`config.mk`:
```
export PLATFORM = ihp-sg13g2
export DESIGN_NAME = byte_serial_ctrl
export DESIGN_NICKNAME = d
export VERILOG_FILES = /design/src/rtl/byte_serial_ctrl.sv
export SDC_FILE = /design/constraint.sdc
export NUM_CORES = 1
export LEC_CHECK = 0
export ABC_CLOCK_PERIOD_IN_PS = 1400
export BUFFER_PORTS_ARGS = -buffer_cell sg13g2_buf_2
export CAP_MARGIN = 20
export CORE_MARGIN = 30
export CORE_UTILIZATION = 45
export DETAILED_ROUTE_END_ITERATION = 16
export PLACE_DENSITY = 0.68
export SLEW_MARGIN = 20
export SYNTH_ARGS = -nofsm -noshare
export SYNTH_HDL_FRONTEND = slang
export SYNTH_SLANG_ARGS = --single-unit
```
`constraint.sdc`:
```
create_clock -name clk -period 1.4 [get_ports clk]
set_input_delay 0.28 -clock clk [delete_from_list [all_inputs] [get_ports clk]]
set_output_delay 0.28 -clock clk [all_outputs]
set_load 0.005 [all_outputs]
```
`src/rtl/byte_serial_ctrl.sv`:
```
// Byte-to-serial frame controller: latches a byte, walks an external bit-select
// mux LSB first, optionally appends an even-parity slot, then pulses done.
module byte_serial_ctrl #(
  parameter int unsigned CLK_DIV   = 4,
  parameter bit          PARITY_EN = 1'b1
) (
  input  logic       clk,
  input  logic       rst,
  input  logic [7:0] Data_in,
  input  logic       in_valid,
  output logic       in_ready,
  output logic [7:0] Data_hold,
  output logic [2:0] bit_n,
  input  logic       sel_bit,
  output logic       ser_out,
  output logic       bit_strobe,
  output logic       busy,
  output logic       done
);

  localparam int unsigned CNT_W = (CLK_DIV > 1) ? $clog2(CLK_DIV) : 1;

  typedef enum logic [1:0] {
    IDLE   = 2'd0,
    DATA   = 2'd1,
    PARITY = 2'd2,
    DONE   = 2'd3
  } state_e;

  state_e             state_q;
  logic [7:0]         data_hold_q;
  logic [2:0]         bit_n_q;
  logic [CNT_W-1:0]   cnt_q;
  logic               par_q;
  logic               in_ready_q;
  logic               busy_q;
  logic               done_q;
  logic               strobe_q;
  logic               last_slot;
  logic               ser_d;

  assign last_slot = (cnt_q == CNT_W'(CLK_DIV - 1));

  // NOTE: every register here is updated with <= so all state moves together on
  // the edge; a blocking assignment would let later lines see half-updated state.
  always_ff @(posedge clk) begin
    if (rst) begin
      state_q     <= IDLE;
      data_hold_q <= 8'h00;
      bit_n_q     <= 3'd0;
      cnt_q       <= '0;
      par_q       <= 1'b0;
      in_ready_q  <= 1'b1;
      busy_q      <= 1'b0;
      done_q      <= 1'b0;
      strobe_q    <= 1'b0;
    end else begin
      case (state_q)
        IDLE: begin
          if (in_valid && in_ready_q) begin
            data_hold_q <= Data_in;
            bit_n_q     <= 3'd0;
            cnt_q       <= '0;
            par_q       <= 1'b0;
            in_ready_q  <= 1'b0;
            busy_q      <= 1'b1;
            strobe_q    <= 1'b1;
            state_q     <= DATA;
          end
        end
        DATA: begin
          if (strobe_q) begin
            par_q <= par_q ^ sel_bit;
          end
          if (last_slot) begin
            cnt_q <= '0;
            if (bit_n_q == 3'd7) begin
              if (PARITY_EN) begin
                strobe_q <= 1'b1;
                state_q  <= PARITY;
              end else begin
                strobe_q <= 1'b0;
                busy_q   <= 1'b0;
                done_q   <= 1'b1;
                state_q  <= DONE;
              end
            end else begin
              bit_n_q  <= bit_n_q + 3'd1;
              strobe_q <= 1'b1;
            end
          end else begin
            cnt_q    <= cnt_q + CNT_W'(1);
            strobe_q <= 1'b0;
          end
        end
        PARITY: begin
          if (last_slot) begin
            cnt_q    <= '0;
            strobe_q <= 1'b0;
            busy_q   <= 1'b0;
            done_q   <= 1'b1;
            state_q  <= DONE;
          end else begin
            cnt_q    <= cnt_q + CNT_W'(1);
            strobe_q <= 1'b0;
          end
        end
        DONE: begin
          done_q     <= 1'b0;
          in_ready_q <= 1'b1;
          state_q    <= IDLE;
        end
        default: begin
          state_q <= IDLE;
        end
      endcase
    end
  end

  // The mux return path goes straight to the line so the bit appears in its own slot.
  always_comb begin
    ser_d = 1'b0;
    case (state_q)
      DATA:    ser_d = sel_bit;
      PARITY:  ser_d = par_q;
      default: ser_d = 1'b0;
    endcase
  end

  assign ser_out    = ser_d;
  assign in_ready   = in_ready_q;
  assign Data_hold  = data_hold_q;
  assign bit_n      = bit_n_q;
  assign bit_strobe = strobe_q;
  assign busy       = busy_q;
  assign done       = done_q;

endmodule

```
`ihp-sg13g2_excerpts/config.mk`:
```
# From ihp-sg13g2/config.mk (excerpt)
# The design's config.mk overrides what is set with ?=.
export DONT_USE_CELLS += \
sg13g2_lgcp_1 \
sg13g2_sighold \
sg13g2_slgcp_1 \
sg13g2_dfrbp_2
export CORE_MARGIN ?= 17.5
export PLACE_DENSITY ?= 0.65
export MIN_ROUTING_LAYER    ?= Metal2
export MAX_ROUTING_LAYER    ?= Metal5
```
`ihp-sg13g2_excerpts/tech.lef`:
```
# From ihp-sg13g2/lef/sg13g2_tech.lef (excerpt)
LAYER Metal1
  TYPE ROUTING ;
  DIRECTION HORIZONTAL ;
  PITCH 0.42 ;
  WIDTH 0.16 ;
END Metal1
LAYER Metal2
  TYPE ROUTING ;
  DIRECTION VERTICAL ;
  PITCH 0.48 ;
  WIDTH 0.20 ;
END Metal2
LAYER Metal3
  TYPE ROUTING ;
  DIRECTION HORIZONTAL ;
  PITCH 0.42 ;
  WIDTH 0.20 ;
END Metal3
LAYER Metal4
  TYPE ROUTING ;
  DIRECTION VERTICAL ;
  PITCH 0.48 ;
  WIDTH 0.20 ;
END Metal4
LAYER Metal5
  TYPE ROUTING ;
  DIRECTION HORIZONTAL ;
  PITCH 0.42 ;
  WIDTH 0.20 ;
END Metal5
# From ihp-sg13g2/lef/sg13g2_stdcell.lef (excerpt)
SITE CoreSite
  CLASS CORE ;
  SIZE 0.48 BY 3.78 ;
END CoreSite
```
`ihp-sg13g2_excerpts/setRC.tcl`:
```
# From ihp-sg13g2/setRC.tcl (excerpt)
# Resistance in kohm and capacitance in pF, per um of wire. Final timing uses extracted values instead.
set_layer_rc -layer Metal2 -resistance 2.53519E-03 -capacitance 1.69121E-04
set_layer_rc -layer Metal3 -resistance 1.54329E-03 -capacitance 1.82832E-04
set_layer_rc -layer Metal4 -resistance 6.31424E-04 -capacitance 1.66454E-04
set_layer_rc -layer Metal5 -resistance 6.84051E-04 -capacitance 8.57431E-05
set_wire_rc -signal -resistance 2.07259E-03 -capacitance 1.73072E-04
set_wire_rc -clock -resistance 2.48603E-03 -capacitance 1.44812E-04
```
`ihp-sg13g2_excerpts/cells.lib`:
```
/* Excerpt of the cell library that the flow read, with its values unchanged. Cells: for some kinds
   of gate, the type with the most total area after synthesis of run 1. It also covers part of the
   worst setup path after synthesis of run 1. Delay tables are given for some arcs of that path, cut
   to the rows and columns near its slews and loads. Everything else is left out. */
/* ihp-sg13g2/lib/sg13g2_stdcell_typ_1p20V_25C.lib */
library (sg13g2_stdcell_typ_1p20V_25C) {
  delay_model : table_lookup;
  capacitive_load_unit (1,pf);
  leakage_power_unit : "1pW";
  time_unit : "1ns";
  voltage_unit : "1V";
  input_threshold_pct_fall : 50;
  input_threshold_pct_rise : 50;
  nom_temperature : 25;
  nom_voltage : 1.2;
  output_threshold_pct_fall : 50;
  output_threshold_pct_rise : 50;
  slew_lower_threshold_pct_fall : 20;
  slew_lower_threshold_pct_rise : 20;
  slew_upper_threshold_pct_fall : 80;
  slew_upper_threshold_pct_rise : 80;
  operating_conditions (sg13g2_stdcell_typ_1p20V_25C) {
    process : 1;
    temperature : 25;
    voltage : 1.2;
  }
  lu_table_template (TIMING_DELAY_7x7ds1) {
    variable_1 : input_net_transition;
    variable_2 : total_output_net_capacitance;
  }
  cell (sg13g2_a21oi_1) {
    area : 9.072;
    cell_leakage_power : 114.477;
    pin (Y) {
      direction : "output";
      function : "!((A1*A2)+B1)";
      max_capacitance : 0.3;
      timing () {
        related_pin : "A1";
        timing_sense : negative_unate;
        timing_type : combinational;
        cell_rise (TIMING_DELAY_7x7ds1) {
          index_1 ("0.0186, 0.0966");
          index_2 ("0.001, 0.0234, 0.039");
          values ( \
            "0.0469102, 0.178703, 0.268736", \
            "0.0726478, 0.211162, 0.301619" \
          );
        }
      }
    }
    pin (A1) {
      direction : "input";
      capacitance : 0.00301392;
      rise_capacitance : 0.00298592;
      fall_capacitance : 0.00304192;
    }
    pin (A2) {
      direction : "input";
      capacitance : 0.00304949;
      rise_capacitance : 0.00309582;
      fall_capacitance : 0.00300316;
    }
    pin (B1) {
      direction : "input";
      capacitance : 0.00287829;
      rise_capacitance : 0.0029488;
      fall_capacitance : 0.00280779;
    }
  }
  cell (sg13g2_buf_2) {
    area : 9.072;
    pin (X) {
      direction : "output";
      function : "A";
      max_capacitance : 0.6;
      timing () {
        related_pin : "A";
        timing_sense : positive_unate;
        timing_type : combinational;
        cell_rise (TIMING_DELAY_7x7ds1) {
          index_1 ("0.0966, 0.174");
          index_2 ("0.001, 0.0468");
          values ( \
            "0.0935084, 0.164723", \
            "0.117733, 0.190429" \
          );
        }
      }
    }
    pin (A) {
      direction : "input";
      capacitance : 0.00261926;
      rise_capacitance : 0.002663;
      fall_capacitance : 0.00257552;
    }
  }
  cell (sg13g2_dfrbpq_1) {
    area : 48.9888;
    cell_leakage_power : 510.516;
    pin (Q) {
      direction : "output";
      function : "IQ";
      max_capacitance : 0.3;
    }
    pin (CLK) {
      direction : "input";
      capacitance : 0.00276968;
      rise_capacitance : 0.00296935;
      fall_capacitance : 0.00253673;
    }
    pin (D) {
      direction : "input";
      capacitance : 0.00141962;
      rise_capacitance : 0.00140953;
      fall_capacitance : 0.00142972;
    }
    pin (RESET_B) {
      direction : "input";
      capacitance : 0.00508666;
      rise_capacitance : 0.00509659;
      fall_capacitance : 0.00507838;
    }
    ff (IQ,IQN) {
      clear : "RESET_B'";
      clocked_on : "CLK";
      next_state : "D";
    }
  }
  cell (sg13g2_nand2_1) {
    area : 7.2576;
    cell_leakage_power : 81.2456;
    pin (Y) {
      direction : "output";
      function : "!(A*B)";
      max_capacitance : 0.3;
      timing () {
        related_pin : "B";
        timing_sense : negative_unate;
        timing_type : combinational;
        cell_fall (TIMING_DELAY_7x7ds1) {
          index_1 ("0.0186, 0.0966");
          index_2 ("0.001, 0.0234");
          values ( \
            "0.0350609, 0.128175", \
            "0.0596944, 0.16506" \
          );
        }
      }
    }
    pin (A) {
      direction : "input";
      capacitance : 0.00288593;
      rise_capacitance : 0.00292764;
      fall_capacitance : 0.00284422;
    }
    pin (B) {
      direction : "input";
      capacitance : 0.00297812;
      rise_capacitance : 0.00309603;
      fall_capacitance : 0.0028602;
    }
  }
  cell (sg13g2_nor3_1) {
    area : 9.072;
    pin (Y) {
      direction : "output";
      function : "!(A+B+C)";
      max_capacitance : 0.3;
      timing () {
        related_pin : "C";
        timing_sense : negative_unate;
        timing_type : combinational;
        cell_rise (TIMING_DELAY_7x7ds1) {
          index_1 ("0.0186, 0.0966");
          index_2 ("0.001, 0.0234");
          values ( \
            "0.05497, 0.255903", \
            "0.079928, 0.28532" \
          );
        }
      }
    }
    pin (A) {
      direction : "input";
      capacitance : 0.00301098;
      rise_capacitance : 0.00297013;
      fall_capacitance : 0.00305182;
    }
    pin (B) {
      direction : "input";
      capacitance : 0.00302226;
      rise_capacitance : 0.00301265;
      fall_capacitance : 0.00303188;
    }
    pin (C) {
      direction : "input";
      capacitance : 0.00289876;
      rise_capacitance : 0.00297618;
      fall_capacitance : 0.00282134;
    }
  }
}
```
## Word level (Yosys, flattened, before mapping)

Cells that the tools add are included.

- Register bits after elaboration: 20
- Output and inout bits: 16

- Add/sub/neg operators: 2
- Equal/unequal tests: 11
- Mux-type cells: 24
- Bitwise gates (word level): 1
- Reductions and logical operators: 18

Operator list:

| kind | number |
|---|---|
| two-way mux 2 bit | 6 |
| != test 2 bit, second input constant | 6 |
| one-hot mux 1 bit (2 select lines) | 5 |
| AND reduction 2 bit | 5 |
| nonzero test 2 bit | 5 |
| two-way mux 3 bit | 3 |
| one-hot mux 2 bit (4 select lines) | 1 |
| AND reduction 4 bit | 2 |
| == test 2 bit, second input constant | 3 |
| two-way mux 1 bit | 6 |
| one-hot mux 3 bit (2 select lines) | 1 |
| AND reduction 3 bit | 2 |
| one-hot mux 2 bit (2 select lines) | 1 |
| adder 3 x 1 -> 3 bit, second input constant | 1 |
| == test 3 bit, second input constant | 1 |
| one-hot mux 1 bit (3 select lines) | 1 |
| nonzero test 3 bit | 1 |
| adder 2 x 1 -> 2 bit, second input constant | 1 |
| == test 2 x 1 -> 1 bit, second input constant | 1 |
| zero test 2 bit | 1 |
| OR reduction 2 bit | 1 |
| logical AND 1 bit | 1 |
| bitwise XOR 1 bit | 1 |

## Longest topological paths before layout

Gate-level depths: netlist of run 1.

- Word-level depth: 4
- Mapped depth: 6

## Least setup slack after synthesis of run 1

Ideal clock, no wire load.

- Kind: input to register
- Start point: input port in_valid
- End point: register data_hold_q[0] (netlist: Data_hold[0])
- Arrival: 0.742 ns
- Data required time: 1.274 ns
- Setup slack: 0.531 ns
- Cell stages on the path: 5
- Path buffers: 1
- Cell sequence: nand2_1 nor3_1 buf_2 nand2_1 a21oi_1

- Word-level cells in the longest chain between the ends: 2

RTL lines:

| element | RTL line | source |
|---|---|---|
| start, declared | 10 | `input logic in_valid,` |
| logical AND 1 bit | 60 | `if (in_valid && in_ready_q) begin` |
| AND reduction 2 bit (no source line) | -- |  |
| end signal, assigned | 61 | `data_hold_q <= Data_in;` |
| end, declared | 31 | `logic [7:0] data_hold_q;` |

Every way passes these cells.
A chain may end at the register's enable or synchronous reset.

## Worst setup path after layout of run 1

- Start point: register state_q[1]
- End point: output port ser_out

- Word-level cells in the longest chain between the ends: 2

RTL lines:

| element | RTL line | source |
|---|---|---|
| start, declared | 30 | `state_e state_q;` |
| start signal, assigned | 48 | `state_q <= IDLE;` |
| start signal, assigned | 68 | `state_q <= DATA;` |
| start signal, assigned | 80 | `state_q <= PARITY;` |
| == test 2 bit or == test 2 x 1 -> 1 bit (tied branches) | 123 | `case (state_q)` |
| one-hot mux 1 bit (2 select lines) (*) | 123 |  |
| end, declared | 15 | `output logic ser_out,` |

Every way passes the cells marked *; elsewhere a longest branch is shown, timed or not.

## The excerpt's cells in the synthesized netlist of run 1

Cells by type:

| cell | number | area (um^2) |
|---|---|---|
| dfrbpq_1 | 20 | 979.8 |
| a21oi_1 | 20 | 181.4 |
| nand2_1 | 22 | 159.7 |
| buf_2 | 4 | 36.3 |
| nor3_1 | 3 | 27.2 |
| other types (15) | 50 | 466.2 |
| total | 119 | 1850.6 |

## Worst setup path after synthesis of run 1, arc by arc

Ideal clock, no wire load.

- Kind: input to register
- Input arrival: 0.2800 ns

Arcs:

| cell | pins | edges | slew at the input (ns) | output load (pF) | arc delay (ns) | arrival at the output (ns) |
|---|---|---|---|---|---|---|
| nand2_1 | B -> Y | rise -> fall | 0.0000 | 0.0116 | 0.0720 | 0.3520 |
| nor3_1 | C -> Y | fall -> rise | 0.0865 | 0.0062 | 0.1242 | 0.4761 |
| buf_2 | A -> X | rise -> rise | 0.1244 | 0.0308 | 0.1489 | 0.6250 |
| nand2_1 | B -> Y | rise -> fall | 0.0752 | 0.0030 | 0.0622 | 0.6872 |
| a21oi_1 | A1 -> Y | fall -> rise | 0.0361 | 0.0014 | 0.0551 | 0.7424 |

- Arrival: 0.7424 ns
- Data required time: 1.2738 ns
- Setup slack: 0.5314 ns

==> metrics, run 1 <==
gpl congestion=0.513; ANT cells=0; Final Hold Viols=0; CTS clk-pin slew, worst paths=0.06 ns; height of the die=124 um; post-CTS setup buffers=0; final setup vio count=0; Netlist cell types=20; WL/cell=21.7 um; Pins Over Slew Limit=0; sw power=0.000193 W; Initial Utilization=47.9%; Comb power frac=9.6%; HPWL after DPL=3.09 mm; status=finished, final reports clean; Syn Area/Cell=15.6 um2; first-pass iteration count of the detailed router=4; clock latency on the worst-skew pair=0.19 ns; WP data arrival=0.90 ns; Layout Nets=185; Seq pwr share=73.5%; Max Freq=847 MHz; Slew headroom=93.4%; vias in the first global route=945; Ports=28; Pleak=106 nW; Vias=909; Synth top cells by count=nand2_1, a21oi_1, dfrbpq_1; final worst clock skew=0.00631 ns; Final Util=58.6%; Area contributors post-synth=dfrbpq_1, a21oi_1, nand2_1; Seq cells post-synth=20; max-fanout violation count=0; Hold-fix buffers, CTS=0; worst slew pin tran=0.167 ns; global-route wire length before repair=5.95 mm; CTS max path bufs=2; CTS Buf Count=5; CTS tree=done; die area=0.0154 mm2; Remaining DRCs=0; sequential area share after synthesis=52.9%; Pint=0.000920 W; row count=16; IO Port Bufs=27; RSZ-0062 raised after global routing=false; TNS Setup=0 ns; H-tree Lvls=2; VDD IR-drop max=0.00550 V; Clock Power Share=16.9%; clk root buf=buf_2; Startpoint Class=flop; DR vias/cell=5.32; layout overhead on the synthesized area=22.3%; 1st-iter DRT viols=49; layout cell share with drive strength beyond 1=19.9%; top_reg_cell synth=dfrbpq_1; yosys warns=1; area share of the largest cell type after synthesis=52.9%; ANT nets after route=0; Synth area leader=dfrbpq_1; endpoint class of the critical path=output port; Tmin final=1.18 ns; Max Cap Viol=0; Die X=124 um; CTS Sinks=20; post-CTS resize count=0; period utilization=84.3%; Tapcell Cnt=0; Net Sw Frac=17.3%; most numerous cell in the Yosys netlist=nand2_1; drt total wl=3.72 mm; gr usage total=3.48%; pwr dens=492 mW/mm2; Critical Path Fanout Max=8; Core ar.=0.00386 mm2; synthesized instance count=119; antenna violations before repair=0; grt total ovfl=0; largest net degree at the start of global routing=9; Post-Syn Area=0.00185 mm2; Hold Crit Class=in2reg; critical path data required time=1.12 ns; Crit Path Class=reg2out
==> final timing paths <==
| path | end | start | slack [ns] | cells past startpoint |
|---|---|---|---|---|
| max | ser_out | state_q[1]$_SDFFE_PP0P_ | 0.22 | 5 |
| min | Data_hold[3]$_SDFFE_PP0P_ | rst | 0.23 | 2 |
| max reg2reg | cnt_q[1]$_SDFFE_PP0P_ | state_q[1]$_SDFFE_PP0P_ | 0.38 | 6 |
| min reg2reg | Data_hold[3]$_SDFFE_PP0P_ | Data_hold[3]$_SDFFE_PP0P_ | 0.30 | 2 |
==> layout by cell type (no fill, tap or decap) <==
| cell | n |
|---|---|
| a221oi_1 | 5 |
| nor2b_2 | 1 |
| a21oi_1 | 20 |
| nand3_1 | 4 |
| or2_1 | 1 |
| tiehi | 20 |
| inv_1 | 9 |
| dfrbpq_1 | 20 |
| a22oi_1 | 2 |
| buf_1 | 10 |
| buf_2 | 32 |
| nor3_1 | 3 |
| xor2_1 | 2 |
| nor2_1 | 7 |
| nand2_1 | 22 |
| a21o_1 | 1 |
| and2_1 | 2 |
| o21ai_1 | 9 |
| and3_2 | 1 |
==> sequential cells by signal (all words and copies together) (netlist names) <==
register,flops
Data_hold,8
bit_n,3
bit_strobe,1
busy,1
cnt_q,2
done,1
in_ready,1
par_q,1
state_q,2
==> per-layer routing <==
metal	part of all wire [%]	wire, um	track usage (%)	vias up
Metal1	-	-	-	503
Metal2	55	2040	8.72	389
Metal3	43	1610	5.55	17
Metal4	1.9	71	0	0
Metal5	0	0	0	-
==> worst max-delay path, cell delays in order (launching register included) <==
cell and delay (ns):
dfrbpq_1 0.28, inv_1 0.10, nor2_1 0.12, a22oi_1 0.10, inv_1 0.04, buf_2 0.07
==> power by group through the flow <==
stage | logic [W] | clock network, W | registers (W)
final | 0.000107 | 0.000188 | 0.000818
after detailed placement | 0.000107 | 0 | 0.000831
after floorplan | 0.0000689 | 0 | 0.000826
after global routing | 0.000123 | 0.000216 | 0.000819
after CTS | 0.000108 | 0.000194 | 0.000818
after global placement | 0.000105 | 0 | 0.000830
==> kinds of logic after synthesis <==
group,share of synthesized area [%]
buf+inv,7.45
flops,52.9
simple gates,17.6
xor+xnor,1.57
compound gates,20.0
other cells,0.392
==> cell type report <==
class                      instances  area, um2
fill                             231       1600
sequential                        20        980
tie                               20        145
clock buffer                       5       45.4
inverter                           9       49.0
multi-input combinational         80        726
timing repair buffer              37        318
==> through the flow <==
| stage | hold slack [ns] | cells | area (um2) | total power, W | setup slack [ns] |
|---|---|---|---|---|---|
| after floorplan | 0.285 | 138 | 1990 | 0.000895 | 0.531 |
| after global placement | 0.285 | 166 | 2220 | 0.000935 | 0.306 |
| after detailed placement | 0.291 | 166 | 2220 | 0.000938 | 0.293 |
| after CTS | 0.222 | 171 | 2260 | 0.00112 | 0.198 |
| after global routing | 0.215 | 171 | 2260 | 0.00116 | 0.0787 |
| final | 0.228 | 171 | 2260 | 0.00111 | 0.220 |
No activity file was read; power rests on OpenSTA's default activity.
==> run 2, diff against run 1 <==
Settings changed: ABC_CLOCK_PERIOD_IN_PS 1400 to 1200.
Clock period 1.4 ns to 1.2 ns, I/O delays scaled along.
==> run 2 against run 1 <==
Compared with the run above:
- clock-buffer cell count did not move
- sequential power rose by 17%
- die area did not move
- cell count rose by 0.58%
- wire length rose by 1.3%
- via count fell by 2.4%
- worst setup slack got worse by 0.10 ns
- global-route usage barely moved
- first-iteration DRC count rose by 33%
- worst hold slack got worse by 0.030 ns
- critical endpoint unchanged
- largest cell class unchanged
- largest power group unchanged
==> metrics, run 2 (synthesis gave the netlist of run 1 again) <==
Max Freq=924 MHz; endpoint class of the critical path=output port; power consumption=0.00130 W; ANT cells=0; Worst Path Buf+Inv=3; post-CTS setup buffers=0; TNS Setup=0 ns; Largest register FFs=8; grt total ovfl=0; die area=0.0154 mm2; gr usage total=3.43%; max-fanout violation count=0; gpl congestion=0.511; status=finished, final reports clean; crit path cell chain=buf_2 > nor2_2 > a22oi_1 > inv_1 > buf_2; layout cell share with drive strength beyond 1=21.5%; Startpoint Class=flop; global-route wire length before repair=5.88 mm; Max Cap Viol=0; commonest non-fill, non-tap cell in the layout=buf_2; H-tree Lvls=2; height of the die=124 um; CP max-delay cell=dfrbpq_1; VDD IR-drop max=0.00341 V; clock latency on the worst-skew pair=0.20 ns; hold path depth=2; WL/cell=21.9 um; antenna violations before repair=0; period utilization=90.1%; CTS Sinks=20; Tapcell Cnt=0; CP delay by family, top=buffers and inverters; vias in the first global route=937; CTS clk-pin slew, worst paths=0.07 ns; ANT nets after route=0; clk root buf=buf_2; Vias=887; row count=16; Slew headroom=92.6%; CTS max path bufs=2; Core ar.=0.00386 mm2; hold_ws=0.199 ns; largest net degree at the start of global routing=9; Critical Path Fanout Max=8; critical path data required time=0.96 ns; final setup vio count=0; WP data arrival=0.84 ns; Layout Nets=186; Pleak=107 nW; RSZ-0062 raised after global routing=false; Pins Over Slew Limit=0; Crit Path Class=reg2out; first-pass iteration count of the detailed router=4; Final Hold Viols=0; Final Util=59.0%; Tmin final=1.08 ns; CTS tree=done; pwr dens=572 mW/mm2; Remaining DRCs=0; most frequent cells in the layout=buf_2, nand2_1, tiehi, a21oi_1, dfrbpq_1; CTS Buf Count=5; Die X=124 um; Worst path max stage delay=0.23 ns; layout overhead on the synthesized area=23.0%; Initial Utilization=47.9%; Hold Crit Class=in2reg; final worst clock skew=0.0108 ns; final worst slack=0.118 ns; HPWL after DPL=3.09 mm; IO Port Bufs=27; 1st-iter DRT viols=65; Top cell by count, worst path=buf_2; critical path depth in cells=5; DR vias/cell=5.16; drt total wl=3.76 mm; Ports=28; worst slew pin tran=0.187 ns; Place WS=0.105 ns; reg2reg path depth=5
-- run 2: repair_timing --
item	CTS	global route
resized for setup	0	3
hold buffers	0	0
endpoints found under the setup margin	0	1
-- run 2: per-stage QoR --
stage,instance area (um2),instances
after CTS,2270,172
after global placement,2220,167
after detailed placement,2220,167
after floorplan,1990,138
final,2280,172
after global routing,2280,172
-- run 2: path summary, 6_finish.rpt --
kind                             start                         to  slack, ns
max            state_q[0]$_SDFFE_PP0P_                    ser_out       0.12
min                                rst          done$_SDFFE_PP0P_       0.20
max reg2reg      in_ready$_SDFFE_PP1P_  Data_hold[0]$_SDFFE_PP0P_       0.13
min reg2reg  Data_hold[4]$_SDFFE_PP0P_  Data_hold[4]$_SDFFE_PP0P_       0.30
-- run 2: power by group --
| part | switching, W | internal [W] |
|---|---|---|
| Clock | 0.000140 | 0.0000830 |
| Sequential | 0.0000172 | 0.000936 |
| Combinational | 0.0000721 | 0.0000546 |
-- run 2: cell type report --
type                       count  area [um2]
fill                         221        1580
clock buffer                   5        45.4
sequential                    20         982
tie                           20         145
multi-input combinational     80         729
timing repair buffer          38         327
inverter                       9        49.0
-- run 2: routing by layer --
layer	global-route usage [%]	up-vias	wire length, um
Metal5	0	-	0
Metal3	5.68	4	1670
Metal1	-	502	-
Metal2	8.34	381	2080
Metal4	0	0	13
==> run 3, diff against run 2 <==
==> constraint.sdc (replaced) <==
create_clock -name clk -period 1.2 [get_ports clk]
set_input_delay 0.12 -clock clk [delete_from_list [all_inputs] [get_ports clk]]
set_output_delay 0.12 -clock clk [all_outputs]
set_load 0.005 [all_outputs]
==> run 3 against run 2 <==
Compared with the run above:
- sequential power barely moved
- global-route usage rose by 0.19 points
- worst setup slack improved by 0.030 ns
- clock-buffer cell count did not move
- wire length rose by 0.37%
- power barely moved
- cell count rose by 0.58%
- sequential cell count did not move
- critical path depth rose by 1
- via count rose by 2.8%
- core utilization rose by 0.23 points
==> metrics, run 3 (synthesis gave the netlist of run 1 again) <==
CTS max path bufs=2; hold path depth=2; Slew headroom=93.6%; Die X=124 um; H-tree Lvls=2; Final Hold Viols=0; power consumption=0.00130 W; IO Port Bufs=27; Ports=28; r2r setup slk=0.17 ns; largest net degree at the start of global routing=9; height of the die=124 um; HPWL after DPL=3.07 mm; CP delay by family, top=buffers and inverters; WHS Endpoint=Data_hold[5]$_SDFFE_PP0P_; gr usage total=3.63%; row count=16; Metal4 wire length=31 um; VDD IR-drop max=0.00474 V; CTS tree=done; CTS clk-pin slew, worst paths=0.06 ns; Metal3 wire length=1.69 mm; global-route wire length before repair=6.08 mm; Startpoint Class=flop; Pins Over Slew Limit=0; Tapcell Cnt=0; CTS Sinks=20; Max Cap Viol=0; final setup vio count=0; WL/cell=21.8 um; Worst Path Buf+Inv=4; Hold Startpoint=rst; endpoint class of the critical path=output port; drt total wl=3.78 mm; commonest non-fill, non-tap cell in the layout=buf_2; Remaining DRCs=0; Layout Nets=187; Final Util=59.2%; Pleak=105 nW; Vias=912; antenna violations before repair=0; R2R Path End=cnt_q[1]$_SDFFE_PP0P_; Hold Crit Class=in2reg; ANT cells=0; first-pass iteration count of the detailed router=4; critical path depth in cells=6; crit path cell chain=buf_1 > inv_1 > nor2_1 > a22oi_1 > inv_1 > buf_2; wl on Metal2=2.05 mm; critical path data required time=1.08 ns; pwr dens=570 mW/mm2; Hold-fix buffers, CTS=0; reg2reg path depth=6; worst slew pin tran=0.160 ns; period utilization=87.7%; TNS Setup=0 ns; most frequent cells in the layout=buf_2, nand2_1, tiehi, a21oi_1, dfrbpq_1; max-fanout violation count=0; Crit Path Class=reg2out; clock latency on the worst-skew pair=0.19 ns; Largest register FFs=8; Worst R2R Start=state_q[0]$_SDFFE_PP0P_; RSZ-0062 raised after global routing=false; CP max-delay cell=dfrbpq_2; Max Freq=951 MHz; ANT nets after route=0; final worst clock skew=0.00688 ns; layout overhead on the synthesized area=23.5%; Core ar.=0.00386 mm2; CTS Buf Count=5; Worst path max stage delay=0.24 ns; DR vias/cell=5.27; Tmin final=1.05 ns; status=finished, final reports clean; 1st-iter DRT viols=48; hold_ws=0.0791 ns; vias in the first global route=980; Initial Utilization=47.9%; layout cell share with drive strength beyond 1=20.8%; Critical Path Fanout Max=6; Non-Filler Instances=173; die area=0.0154 mm2; clk root buf=buf_2; placed insts=168; Top cell by count, worst path=inv_1; grt total ovfl=0; gpl congestion=0.516; WP data arrival=0.93 ns
-- run 3: cell count changes in the layout (fill, tap and decap cells not counted) --
cell and change:
nor2_2 -1, nor3_2 +1, buf_2 -1, nor2_1 +1, nor3_1 -1, buf_1 +2
-- run 3: worst max-delay path by stage --
stage / startpoint / end / slack, ns
after detailed placement: in_ready$_SDFFE_PP1P_ / Data_hold[2]$_SDFFE_PP0P_ / 0.16
after CTS: state_q[1]$_SDFFE_PP0P_ / ser_out / 0.11
after floorplan: state_q[0]$_SDFFE_PP0P_ / bit_n[1]$_SDFFE_PP0P_ / 0.34
after global placement: in_ready$_SDFFE_PP1P_ / Data_hold[7]$_SDFFE_PP0P_ / 0.15
final: state_q[1]$_SDFFE_PP0P_ / ser_out / 0.15
after global routing: state_q[1]$_SDFFE_PP0P_ / ser_out / 0.04
-- run 3: per-layer routing --
layer   part of all wire (%)  vias to the layer above  track usage [%]
Metal2                    54                      396             8.69
Metal5                     0                        -                0
Metal3                    45                       10             6.09
Metal1                     -                      506                -
Metal4                  0.82                        0                0
-- run 3: cell type report --
type	count	area (um2)
Inverter	9	49.0
Clock buffer	5	45.4
Tie cell	20	145
Sequential cell	20	982
Fill cell	229	1570
Timing Repair Buffer	39	332
Multi-Input combinational cell	80	733
-- run 3: through the flow --
stage	instance area [um2]	setup WS [ns]
after detailed placement	2230	0.157
after CTS	2280	0.111
final	2290	0.148
after global placement	2230	0.148
after global routing	2290	0.0399
after floorplan	1990	0.343
-- run 3: power breakdown --
group	switching, W	total (W)	internal, W
sequential	0.0000190	0.000955	0.000936
combinational	0.0000711	0.000125	0.0000543
clock	0.000139	0.000222	0.0000829
-- run 3: repair_timing --
action | in CTS | in global routing
endpoints found under the setup margin | 0 | 7
setup buffers | 0 | 0
gates resized for setup | 0 | 2
